==> src/rtl/fd_circle_buf.sv <==
// fd_circle_buf: FAST-9 circle buffer.
// Collects one reference pixel (slot 0) and NUM_ADJ ring pixels (slots 1..NUM_ADJ), written one
// per cycle in any order. Once every slot is filled, the circle and a snapshot of the threshold
// register are moved into output registers and offered on a valid/ready handshake.
//
// Optional feature macro: FD_CIRCLE_DOUBLE_BUF_EN
//   defined   - filling continues while a circle is presented; a completed fill waits in the
//               bank until the presented circle is consumed, then transfers back-to-back.
//   undefined - writes are refused while a circle is presented.
//
// Ports:
//   clock, reset          rising-edge clock, asynchronous active-high reset
//   wrEn/regAddr/sramData slot write request, address and data
//   wrReady               a write is accepted this cycle
//   thresWe/thresIn       threshold register write
//   outValid/outReady     circle handshake
//   refPixel/adjPixel     presented circle (slot 1 in the adjPixel MSBs)
//   thres                 threshold snapshot taken with the circle
//   errAddr               sticky: a write used an address above NUM_ADJ
module fd_circle_buf #(
  parameter int unsigned PIXEL_W   = 8,
  parameter int unsigned NUM_ADJ   = 16,
  parameter int unsigned ADDR_W    = 5,
  parameter int unsigned THRES_RST = 30
) (
  input  logic                       clock,
  input  logic                       reset,
  input  logic                       wrEn,
  input  logic [ADDR_W-1:0]          regAddr,
  input  logic [PIXEL_W-1:0]         sramData,
  output logic                       wrReady,
  input  logic                       thresWe,
  input  logic [PIXEL_W-1:0]         thresIn,
  output logic                       outValid,
  input  logic                       outReady,
  output logic [PIXEL_W-1:0]         refPixel,
  output logic [NUM_ADJ*PIXEL_W-1:0] adjPixel,
  output logic [PIXEL_W-1:0]         thres,
  output logic                       errAddr
);

  typedef enum logic [0:0] {StFill, StPresent} state_e;

  state_e                       r_state, w_state_d;
  logic [PIXEL_W-1:0]           r_bank [NUM_ADJ+1];
  logic [PIXEL_W-1:0]           w_bank_d [NUM_ADJ+1];
  logic [NUM_ADJ:0]             r_fill_mask, w_mask_d;
  logic [PIXEL_W-1:0]           r_thres_reg;
  logic [PIXEL_W-1:0]           r_ref;
  logic [NUM_ADJ*PIXEL_W-1:0]   r_adj, w_adj_d;
  logic [PIXEL_W-1:0]           r_thres_out;
  logic                         r_err;
  logic                         w_acc, w_legal, w_full_d, w_load;

  assign w_acc   = wrEn && wrReady;
  assign w_legal = (regAddr <= ADDR_W'(NUM_ADJ));

`ifdef FD_CIRCLE_DOUBLE_BUF_EN
  // Stall only when a completed fill is waiting behind an unconsumed circle.
  assign wrReady = !((&r_fill_mask) && (r_state == StPresent) && !outReady);
`else
  assign wrReady = (r_state == StFill);
`endif

  // Bank and fill mask including the write accepted at this edge; illegal addresses match no slot.
  always_comb begin
    w_bank_d = r_bank;
    w_mask_d = r_fill_mask;
    for (int i = 0; i <= int'(NUM_ADJ); i++) begin
      if (w_acc && (regAddr == ADDR_W'(i))) begin
        w_bank_d[i] = sramData;
        w_mask_d[i] = 1'b1;
      end
    end
  end

  assign w_full_d = &w_mask_d;

  always_comb begin
    w_adj_d = '0;
    for (int i = 1; i <= int'(NUM_ADJ); i++) begin
      w_adj_d[(int'(NUM_ADJ) - i)*int'(PIXEL_W) +: PIXEL_W] = w_bank_d[i];
    end
  end

  // w_load: move the completed bank into the output registers at this edge.
  always_comb begin
    w_state_d = r_state;
    w_load    = 1'b0;
    unique case (r_state)
      StFill: begin
        if (w_full_d) begin
          w_load    = 1'b1;
          w_state_d = StPresent;
        end
      end
      StPresent: begin
        if (outReady) begin
`ifdef FD_CIRCLE_DOUBLE_BUF_EN
          if (w_full_d) begin
            w_load = 1'b1;
          end else begin
            w_state_d = StFill;
          end
`else
          w_state_d = StFill;
`endif
        end
      end
      default: w_state_d = StFill;
    endcase
  end

  always_ff @(posedge clock or posedge reset) begin
    if (reset) begin
      r_state <= StFill;
    end else begin
      r_state <= w_state_d;
    end
  end

  always_ff @(posedge clock or posedge reset) begin
    if (reset) begin
      for (int i = 0; i <= int'(NUM_ADJ); i++) begin
        r_bank[i] <= '0;
      end
      r_fill_mask <= '0;
    end else begin
      r_bank      <= w_bank_d;
      r_fill_mask <= w_load ? '0 : w_mask_d;
    end
  end

  always_ff @(posedge clock or posedge reset) begin
    if (reset) begin
      r_thres_reg <= PIXEL_W'(THRES_RST);
      r_ref       <= '0;
      r_adj       <= '0;
      r_thres_out <= PIXEL_W'(THRES_RST);
      r_err       <= 1'b0;
    end else begin
      if (thresWe) begin
        r_thres_reg <= thresIn;
      end
      // Snapshot uses the pre-edge register so a coincident threshold write hits the next circle.
      if (w_load) begin
        r_ref       <= w_bank_d[0];
        r_adj       <= w_adj_d;
        r_thres_out <= r_thres_reg;
      end
      if (w_acc && !w_legal) begin
        r_err <= 1'b1;
      end
    end
  end

  assign outValid = (r_state == StPresent);
  assign refPixel = r_ref;
  assign adjPixel = r_adj;
  assign thres    = r_thres_out;
  assign errAddr  = r_err;

endmodule

==> config.mk <==
export PLATFORM = ihp-sg13g2
export DESIGN_NAME = fd_circle_buf
export DESIGN_NICKNAME = d
export VERILOG_FILES = /design/src/rtl/fd_circle_buf.sv
export SDC_FILE = /design/constraint.sdc
export NUM_CORES = 1
export LEC_CHECK = 0
export BUFFER_PORTS_ARGS = -buffer_cell sg13g2_buf_2
export CAP_MARGIN = 20
export CORE_MARGIN = 24
export CORE_UTILIZATION = 51
export DETAILED_ROUTE_END_ITERATION = 8
export PLACE_DENSITY = 0.79
export SETUP_SLACK_MARGIN = 0.2
export SLEW_MARGIN = 30
export SYNTH_ARGS = -nofsm -noshare
export SYNTH_HDL_FRONTEND = slang
export SYNTH_SLANG_ARGS = --single-unit
export TNS_END_PERCENT = 10
==> constraint.sdc <==
create_clock -name clock -period 5.54 [get_ports clock]
set_input_delay 0.277 -clock clock [delete_from_list [all_inputs] [get_ports clock]]
set_output_delay 0.277 -clock clock [all_outputs]
set_load 0.1 [all_outputs]
==> metrics.yaml, run 1 <==
num_tap_cells: 0
ctsResizeCount: 0
required_ps: 5720
io_pins: 173
tightest_slew_ps: 456.7
rr_worst_depth: 11
die_area_um2: 65790
syn_area_um2: 22170
grt_usage: 0.07770
cts_max_path_buffers: 3
yosys-top-cells-area: "dfrbpq_1 (68%), mux2_1 (23%), buf_16 (1.4%)"
h-tree-depth: 3
ys_types: 26
drv_fanout: 0
worstSetupStartpointType: "register"
min_path_type: "in2reg"
num_vias: 6698
cts_root_buf: "buf_8"
grt_pass1_vias: 7679
synthDominantCellAreaShare: 0.6784
postCtsHoldBufs: 0
synth_seq_cells: 307
start_util: 0.5214
grt_setup_unrepaired: "false"
fin_crit_sh: 0.5042
r2r-end: "adjPixel[13]"
drc_errors: 0
cp_max_fo: 8
syn_to_final_growth_pct: 16.02
syn_avg_cell_area_um2: 28.83
place_congestion: 0.5415
drtIter0Drc: 250
stdcell_count: 1046
ys_warn_count: 1
dpl.cell_count: 996
dr_wl_metal4_um: 301
cap_violations: 0
hold_viol_final: 0
fin_nets: 1072
largest_register_ffs: 136
insertion_delay_ps: 300
cts_buffers: 48
antenna_cells: 0
antenna_found_initial: 0
worst-r2r-setup-slack_ps: 2750
synth_seq_area_share: 0.6784
core_um2: 42520
synth_common_cells: "dfrbpq_1 (307), mux2_1 (286), buf_1 (31)"
regMostFlops: "r_bank"
min_to: "r_thres_reg[1]"
syn-num-nets: 795
first_pass_iters: 6
hold_depth: 2
status: "finished clean"
grt_pass1_wl_um: 58490
setup_viol: 0
fmax_mhz: 358.0
totalNegativeSetupSlack_ps: 0
ir_drop_v: 0.002065
cts_setup_buffers: 0
synth.most_common_cell: "dfrbpq_1"
r2r-start: "outValid"
fin_worst_skew_ps: 9.426
dp_hpwl_um: 29060
wl_metal2_um: 20200
criticalPathCategory: "reg2reg"
dieWidth_um: 256.5
arrival_ps: 2970
grt_max_degree: 9
gr-total-overflow: 0
timing.final.crit_period_ps: 2793
clock-sinks: 307
vias_per_cell: 6.403
ant_nets: 0
hold_start: "thresIn[1]"
cts_tree: "built"
syn_inst: 769
slew_viol_final: 0
synth_area_leader_cell: "dfrbpq_1"
wirelength_um: 38920
powerDensity_nw_per_um2: 212.4
wl_per_cell_um: 37.20
dieHeight_um: 256.5
crit_path_end_kind: "register"
drive_above_1_share: 0.2199
clk_pin_slew_ps: 30
maxSlewHeadroom: 0.8179
synth_ff_type: "dfrbpq_1"
route.metal3.wl_um: 18400
port-buffer-count: 172
row_count: 54
power_leakage_nw: 1255
worst max-delay path, stage by stage, from the launching register on:
cell	delay [ps]
dfrbpq_1	200
nand2b_1	150
buf_1	180
nor4_2	300
a221oi_1	150
or3_1	160
nor4_2	320
buf_1	250
buf_1	250
buf_1	250
buf_1	240
mux2_1	200
worst max path at each step:
stage                        start      endpoint  cells after the start
after global routing      outValid  adjPixel[57]                     10
after detailed placement      wrEn  adjPixel[57]                     12
after global placement        wrEn  adjPixel[54]                     11
after CTS                 outValid  adjPixel[13]                     11
after floorplan              reset   adjPixel[0]                      1
final                     outValid  adjPixel[13]                     11
layout by cell type, fill, tap and decap left out, types with 8 or more instances in the layout:
cell,synthesis,routed
a21oi_1,10,10
buf_8,11,9
buf_1,31,112
buf_2,5,173
nand2_1,8,8
dfrbpq_1,307,307
nand2b_1,9,9
inv_1,15,14
nor2_1,29,29
mux2_1,286,286
and2_1,8,8
buf_16,7,41
routing by layer:
layer,global-route usage,share of wire,vias to the layer above
Metal5,0,0.00031,-
Metal4,0,0.0077,3
Metal3,0.1326,0.47,47
Metal2,0.1830,0.52,3171
Metal1,-,-,3477
logic make-up after synthesis:
kind of cell,count (synthesis),share of synthesized area
flops,307,0.6784
compound gates,22,0.009814
simple gates,81,0.03323
buf+inv,73,0.04452
mux,286,0.2341
power by group:
part	internal, mW	switching, mW
clock	1.19	0.621
sequential	3.29	0.0447
combinational	0.134	0.182
total	4.61	0.848
per-stage QoR:
step	worst slack (ps)	cell area (µm²)	total power, mW	hold slack (ps)	utilization
floorplan	2441	22170	3.601	266.2	-
global placement	2710	23650	3.661	284.7	0.5562
detailed placement	2639	23650	3.672	287.7	0.5562
CTS	2708	25720	5.480	83.12	0.6049
global route	2442	25720	5.597	83.80	0.6049
finish	2747	25720	5.462	116.2	0.6049
layout make-up:
cell class	count	area, µm²
multi-input combinational	389	6144
clock buffer	50	2072
timing repair buffer	285	2382
fill	1951	16800
inverter	15	83.46
sequential	307	15040
No activity file was read; power rests on OpenSTA's default activity.
==> run 2, diff against run 1 <==
==> constraint.sdc (replaced) <==
create_clock -name clock -period 2.43 [get_ports clock]
set_input_delay 0.1215 -clock clock [delete_from_list [all_inputs] [get_ports clock]]
set_output_delay 0.1215 -clock clock [all_outputs]
set_load 0.1 [all_outputs]
==> run 2 against run 1 <==
  * Die area is the same
  * Critical path type unchanged
  * Maximum frequency up 34%
  * Setup slack got worse by 2400 ps
  * Sequential cell count unchanged
  * Highest routed layer is now Metal4
  * Clock skew increased by 0.53 ps
==> metrics.yaml, run 2 (same netlist as run 1, synthesis figures left out) <==
status: "finished clean"  # unchanged
route.metal3.wl_um: 18820  # was 18400 µm
drive_above_1_share: 0.2249  # was 0.2199
cp_max_fo: 8  # unchanged
totalNegativeSetupSlack_ps: 0  # unchanged
r2r-end: "adjPixel[16]"  # was adjPixel[13]
die_area_um2: 65790  # unchanged
r2r-start: "outValid"  # unchanged
fin_nets: 1093  # was 1072
timing.final.crit_period_ps: 2092  # was 2793 ps
hold_viol_final: 0  # unchanged
cts_root_buf: "buf_8"  # unchanged
start_util: 0.5214  # unchanged
port-buffer-count: 172  # unchanged
worstSetupStartpointType: "register"  # unchanged
final_area_um2: 25990  # was 25720 µm²
drv_fanout: 0  # unchanged
clock-sinks: 307  # unchanged
insertion_delay_ps: 300  # about the same
tightest_slew_ps: 382.9  # was 456.7 ps
arrival_ps: 2270  # was 2970 ps
cts_max_path_buffers: 3  # unchanged
fin_ws_ps: 338.2  # was 2747 ps
clk_pin_slew_ps: 30  # about the same
cts_buffers: 48  # unchanged
fin_crit_sh: 0.8608  # was 0.5042
gr-total-overflow: 0  # unchanged
place_ws_ps: 342.4  # was 2639 ps
slew_viol_final: 0  # unchanged
worst-r2r-setup-slack_ps: 340  # was 2750 ps
wirelength_um: 39520  # was 38920 µm
min_path_type: "in2reg"  # unchanged
top_layer: "Metal4"  # was Metal5
io_pins: 173  # unchanged
wl_metal2_um: 20180  # was 20200 µm
dieWidth_um: 256.5  # unchanged
grt_setup_unrepaired: "true"  # was false
dieHeight_um: 256.5  # unchanged
fin_worst_skew_ps: 9.958  # was 9.426 ps
wl_per_cell_um: 37.04  # was 37.20 µm
power_leakage_nw: 1250  # was 1255 nW
largest_register_ffs: 136  # unchanged
syn_to_final_growth_pct: 17.24  # was 16.02%
vias_per_cell: 6.335  # was 6.403
criticalPathCategory: "reg2reg"  # unchanged
dp_hpwl_um: 29540  # was 29060 µm
grt_pass1_wl_um: 59040  # was 58490 µm
crit_path_end_kind: "register"  # unchanged
final_cell_mix: "dfrbpq_1 (307), mux2_1 (286), buf_2 (180)"  # was dfrbpq_1 (307), mux2_1 (286), buf_2 (173)
grt_max_degree: 9  # unchanged
first_pass_iters: 4  # was 6
grt_usage: 0.07871  # was 0.07770
maxSlewHeadroom: 0.8473  # was 0.8179
cap_violations: 0  # unchanged
place_area_um2: 23790  # was 23650 µm²
num_tap_cells: 0  # unchanged
ant_nets: 0  # unchanged
hold_start: "outReady"  # was thresIn[1]
ir_drop_v: 0.008264  # was 0.002065 V
dr_wl_metal4_um: 521  # was 301 µm
fmax_mhz: 478.0  # was 358.0 MHz
h-tree-depth: 3  # unchanged
required_ps: 2610  # was 5720 ps
drc_errors: 0  # unchanged
place_congestion: 0.5398  # was 0.5415
antenna_found_initial: 0  # unchanged
layout_commonest_cell: "dfrbpq_1"  # unchanged
row_count: 54  # unchanged
setup_viol: 0  # unchanged
num_vias: 6759  # was 6698
final_core_util: 0.6113  # was 0.6049
powerDensity_nw_per_um2: 479.1  # was 212.4 nW/µm²
cts_tree: "built"  # unchanged
core_um2: 42520  # unchanged
drtIter0Drc: 254  # was 250
regMostFlops: "r_bank"  # unchanged
rr_worst_depth: 10  # was 11
hold_depth: 3  # was 2
antenna_cells: 0  # unchanged
min_to: "outValid"  # was r_thres_reg[1]
grt_pass1_vias: 7668  # was 7679
==> run 2: routing by layer <==
layer,up-vias,global-route usage
Metal5,-,0
Metal4,0,0
Metal3,65,0.1343
Metal2,3172,0.1854
Metal1,3522,-
==> run 2: worst max-delay path, cell delays in order, from the launching register on <==
cell and delay [ps]:
dfrbpq_1 210, nand2b_1 190, buf_1 170, nor3_2 180, a221oi_1 120, or3_1 180
nor4_2 190, buf_1 150, buf_2 140, buf_1 210, mux2_1 220
==> run 2: through the flow <==
| step | total power, mW | hold slack [ps] | std cells |
|---|---|---|---|
| after detailed placement | 8.372 | 260.5 | 1009 |
| after floorplan | 8.176 | 198.0 | 769 |
| final | 12.45 | 45.73 | 1067 |
| after global routing | 12.75 | 23.61 | 1067 |
| after global placement | 8.345 | 256.9 | 1009 |
| after CTS | 12.49 | 33.22 | 1067 |
==> run 2: what timing repair did <==
item	4_1_cts	5_1_grt
hold buffers	8	0
endpoints found under the setup margin	0	10
resized for setup	0	1
endpoints found under the hold margin	8	0
setup buffers	0	0
==> run 2: worst max path at each step <==
| stage | start | end | slack [ps] | cells after the start |
|---|---|---|---|---|
| 2_1_floorplan | outValid | adjPixel[85] | 460 | 11 |
| 3_3_place_gp | regAddr[3] | adjPixel[93] | 430 | 11 |
| 3_5_place_dp | regAddr[3] | adjPixel[122] | 340 | 11 |
| 4_1_cts | outValid | adjPixel[122] | 330 | 10 |
| 5_1_grt | outValid | adjPixel[1] | 200 | 10 |
| 6_report | outValid | adjPixel[16] | 340 | 10 |
==> run 2: final cells by class <==
| cell class | count | area (µm²) |
|---|---|---|
| Timing Repair Buffer | 306 | 2651 |
| Inverter | 15 | 87.09 |
| Clock buffer | 50 | 2072 |
| Fill cell | 1908 | 16530 |
| Sequential cell | 307 | 15040 |
| Multi-Input combinational cell | 389 | 6144 |
==> run 2: report_power, final <==
part / switching [mW] / total (mW) / internal [mW]
Sequential: 0.106 / 7.60 / 7.50
Combinational: 0.411 / 0.726 / 0.315
Clock: 1.41 / 4.13 / 2.71
Total: 1.93 / 12.5 / 10.5
==> run 3, diff against run 2 <==
--- a/config.mk
+++ b/config.mk
@@ -8,9 +8,9 @@
 export BUFFER_PORTS_ARGS = -buffer_cell sg13g2_buf_2
 export CAP_MARGIN = 20
 export CORE_MARGIN = 24
-export CORE_UTILIZATION = 51
+export CORE_UTILIZATION = 35
 export DETAILED_ROUTE_END_ITERATION = 8
-export PLACE_DENSITY = 0.79
+export PLACE_DENSITY = 0.58
 export SETUP_SLACK_MARGIN = 0.2
 export SLEW_MARGIN = 30
 export SYNTH_ARGS = -nofsm -noshare
==> run 3 against run 2 <==
  * Critical path depth stayed put
  * Total power increased by 0.33%
  * Clock skew grew 0.70 ps
  * Count of clock-buffer cells in the layout unchanged
  * Core utilization fell by 19 points
  * Die area is 37% higher
  * Register-to-register slack improved by 50 ps
  * Worst hold slack lost 5.1 ps
  * Routed wire length is 6.5% higher
  * Critical path type unchanged
==> metrics.yaml, run 3 (same netlist as run 1, synthesis figures left out) <==
h-tree-depth: 3  # unchanged
drive_above_1_share: 0.2268  # was 0.2249
arrival_ps: 2220  # was 2270 ps
hold_viol_final: 0  # unchanged
dp_hpwl_um: 31340  # was 29540 µm
setup_viol: 0  # unchanged
dpl.cell_count: 1007  # was 1009
grt_setup_unrepaired: "false"  # was true
min_path_type: "in2reg"  # unchanged
cts_root_buf: "buf_8"  # unchanged
drv_fanout: 0  # unchanged
dieWidth_um: 299.7  # was 256.5 µm
startpoint: "outValid"  # unchanged
num_tap_cells: 0  # unchanged
clk_pin_slew_ps: 30  # about the same
hold_start: "outReady"  # unchanged
tightest_slew_ps: 391.8  # was 382.9 ps
wirelength_um: 42100  # was 39520 µm
maxSlewHeadroom: 0.8438  # was 0.8473
grt_usage: 0.06112  # was 0.07871
final_area_um2: 26050  # was 25990 µm²
row_count: 65  # was 54
min_to: "outValid"  # unchanged
grt_pass1_wl_um: 61370  # was 59040 µm
criticalPathCategory: "reg2reg"  # unchanged
die_area_um2: 89810  # was 65790 µm²
layout_commonest_cell: "dfrbpq_1"  # unchanged
cts_buffers: 48  # unchanged
r2r-end: "refPixel[3]"  # was adjPixel[16]
fin_crit_sh: 0.8387  # was 0.8608
start_util: 0.3587  # was 0.5214
largest_register_ffs: 136  # unchanged
final_cell_mix: "dfrbpq_1 (307), mux2_1 (286), buf_2 (180)"  # unchanged
timing.final.crit_period_ps: 2038  # was 2092 ps
slew_viol_final: 0  # unchanged
antenna_cells: 0  # unchanged
worstSetupStartpointType: "register"  # unchanged
io_pins: 173  # unchanged
worst-r2r-setup-slack_ps: 390  # was 340 ps
gr-total-overflow: 0  # unchanged
cts_tree: "built"  # unchanged
required_ps: 2610  # about the same
powerDensity_nw_per_um2: 479.6  # was 479.1 nW/µm²
antenna_found_initial: 0  # unchanged
clock-sinks: 307  # unchanged
cts_max_path_buffers: 3  # unchanged
p_total_mw: 12.49  # was 12.45 mW
fmax_mhz: 490.7  # was 478.0 MHz
stdcell_count: 1067  # unchanged
place_area_um2: 23820  # was 23790 µm²
drtIter0Drc: 247  # was 254
hold_depth: 3  # unchanged
regMostFlops: "r_bank"  # unchanged
grt_pass1_vias: 7784  # was 7668
power_leakage_nw: 2441  # was 1250 nW
dieHeight_um: 299.7  # was 256.5 µm
cap_violations: 0  # unchanged
drc_errors: 0  # unchanged
fin_worst_skew_ps: 10.66  # was 9.958 ps
syn_to_final_growth_pct: 17.51  # was 17.24%
grt_max_degree: 9  # unchanged
place_congestion: 0.5134  # was 0.5398
port-buffer-count: 172  # unchanged
first_pass_iters: 5  # was 4
ir_drop_v: 0.008765  # was 0.008264 V
final_core_util: 0.4216  # was 0.6113
nFillCells: 3490  # was 1908
cp_max_fo: 8  # unchanged
status: "finished clean"  # unchanged
core_um2: 61800  # was 42520 µm²
crit_path_end_kind: "register"  # unchanged
ant_nets: 0  # unchanged
num_vias: 6660  # was 6759
wl_per_cell_um: 39.46  # was 37.04 µm
fin_nets: 1093  # unchanged
vias_per_cell: 6.242  # was 6.335
rr_worst_depth: 10  # unchanged
r2r-start: "outValid"  # unchanged
insertion_delay_ps: 310  # was 300 ps
cts_setup_buffers: 0  # unchanged
totalNegativeSetupSlack_ps: 0  # unchanged
[run 3: power breakdown]
group,total (mW),internal (mW),switching [mW]
Clock,4.17,2.71,1.45
Sequential,7.60,7.49,0.101
Combinational,0.732,0.320,0.412
[run 3: area by class of cell]
type / instances / area (µm²) / area share
multi-input cells: 389 / 6144 / 0.2358
flip-flops and latches: 307 / 15040 / 0.5773
inverters: 15 / 87.09 / 0.003343
clock buffers: 50 / 2072 / 0.07953
repair buffers: 306 / 2711 / 0.1040
[run 3: stage by stage]
step / hold slack [ps] / setup slack [ps]
floorplan: 198.0 / 457.1
global placement: 257.6 / 423.4
detailed placement: 258.8 / 366.2
CTS: 12.13 / 370.2
global route: 20.56 / 226.7
finish: 40.66 / 392.0
[run 3: per-layer routing]
layer	global-route usage	share of wire	vias up	routed length, µm
Metal1	-	-	3524	-
Metal2	0.1339	0.49	3113	20660
Metal3	0.1116	0.50	23	21220
Metal4	0.0007153	0.0052	0	220
Metal5	0	0	-	0
[run 3: critical path: stages (launching register included)]
cell and delay [ps]:
dfrbpq_1 200, nand2b_1 140, buf_1 180, nor3_1 220, a221oi_1 120, or3_1 160, nor4_2 200, buf_2 180
buf_1 170, buf_1 170, mux2_1 190
[run 3: worst max path at each step]
stage                     to  cells after the start
3_5_place_dp   adjPixel[101]                     10
4_1_cts         adjPixel[83]                     10
6_report         refPixel[3]                     10
3_3_place_gp    adjPixel[28]                     10
2_1_floorplan   adjPixel[85]                     11
5_1_grt         adjPixel[83]                     10
[run 3: what timing repair did]
item | in CTS | in global routing
hold endpoints to repair | 8 | 0
resized for setup | 0 | 0
hold buffers | 10 | 0
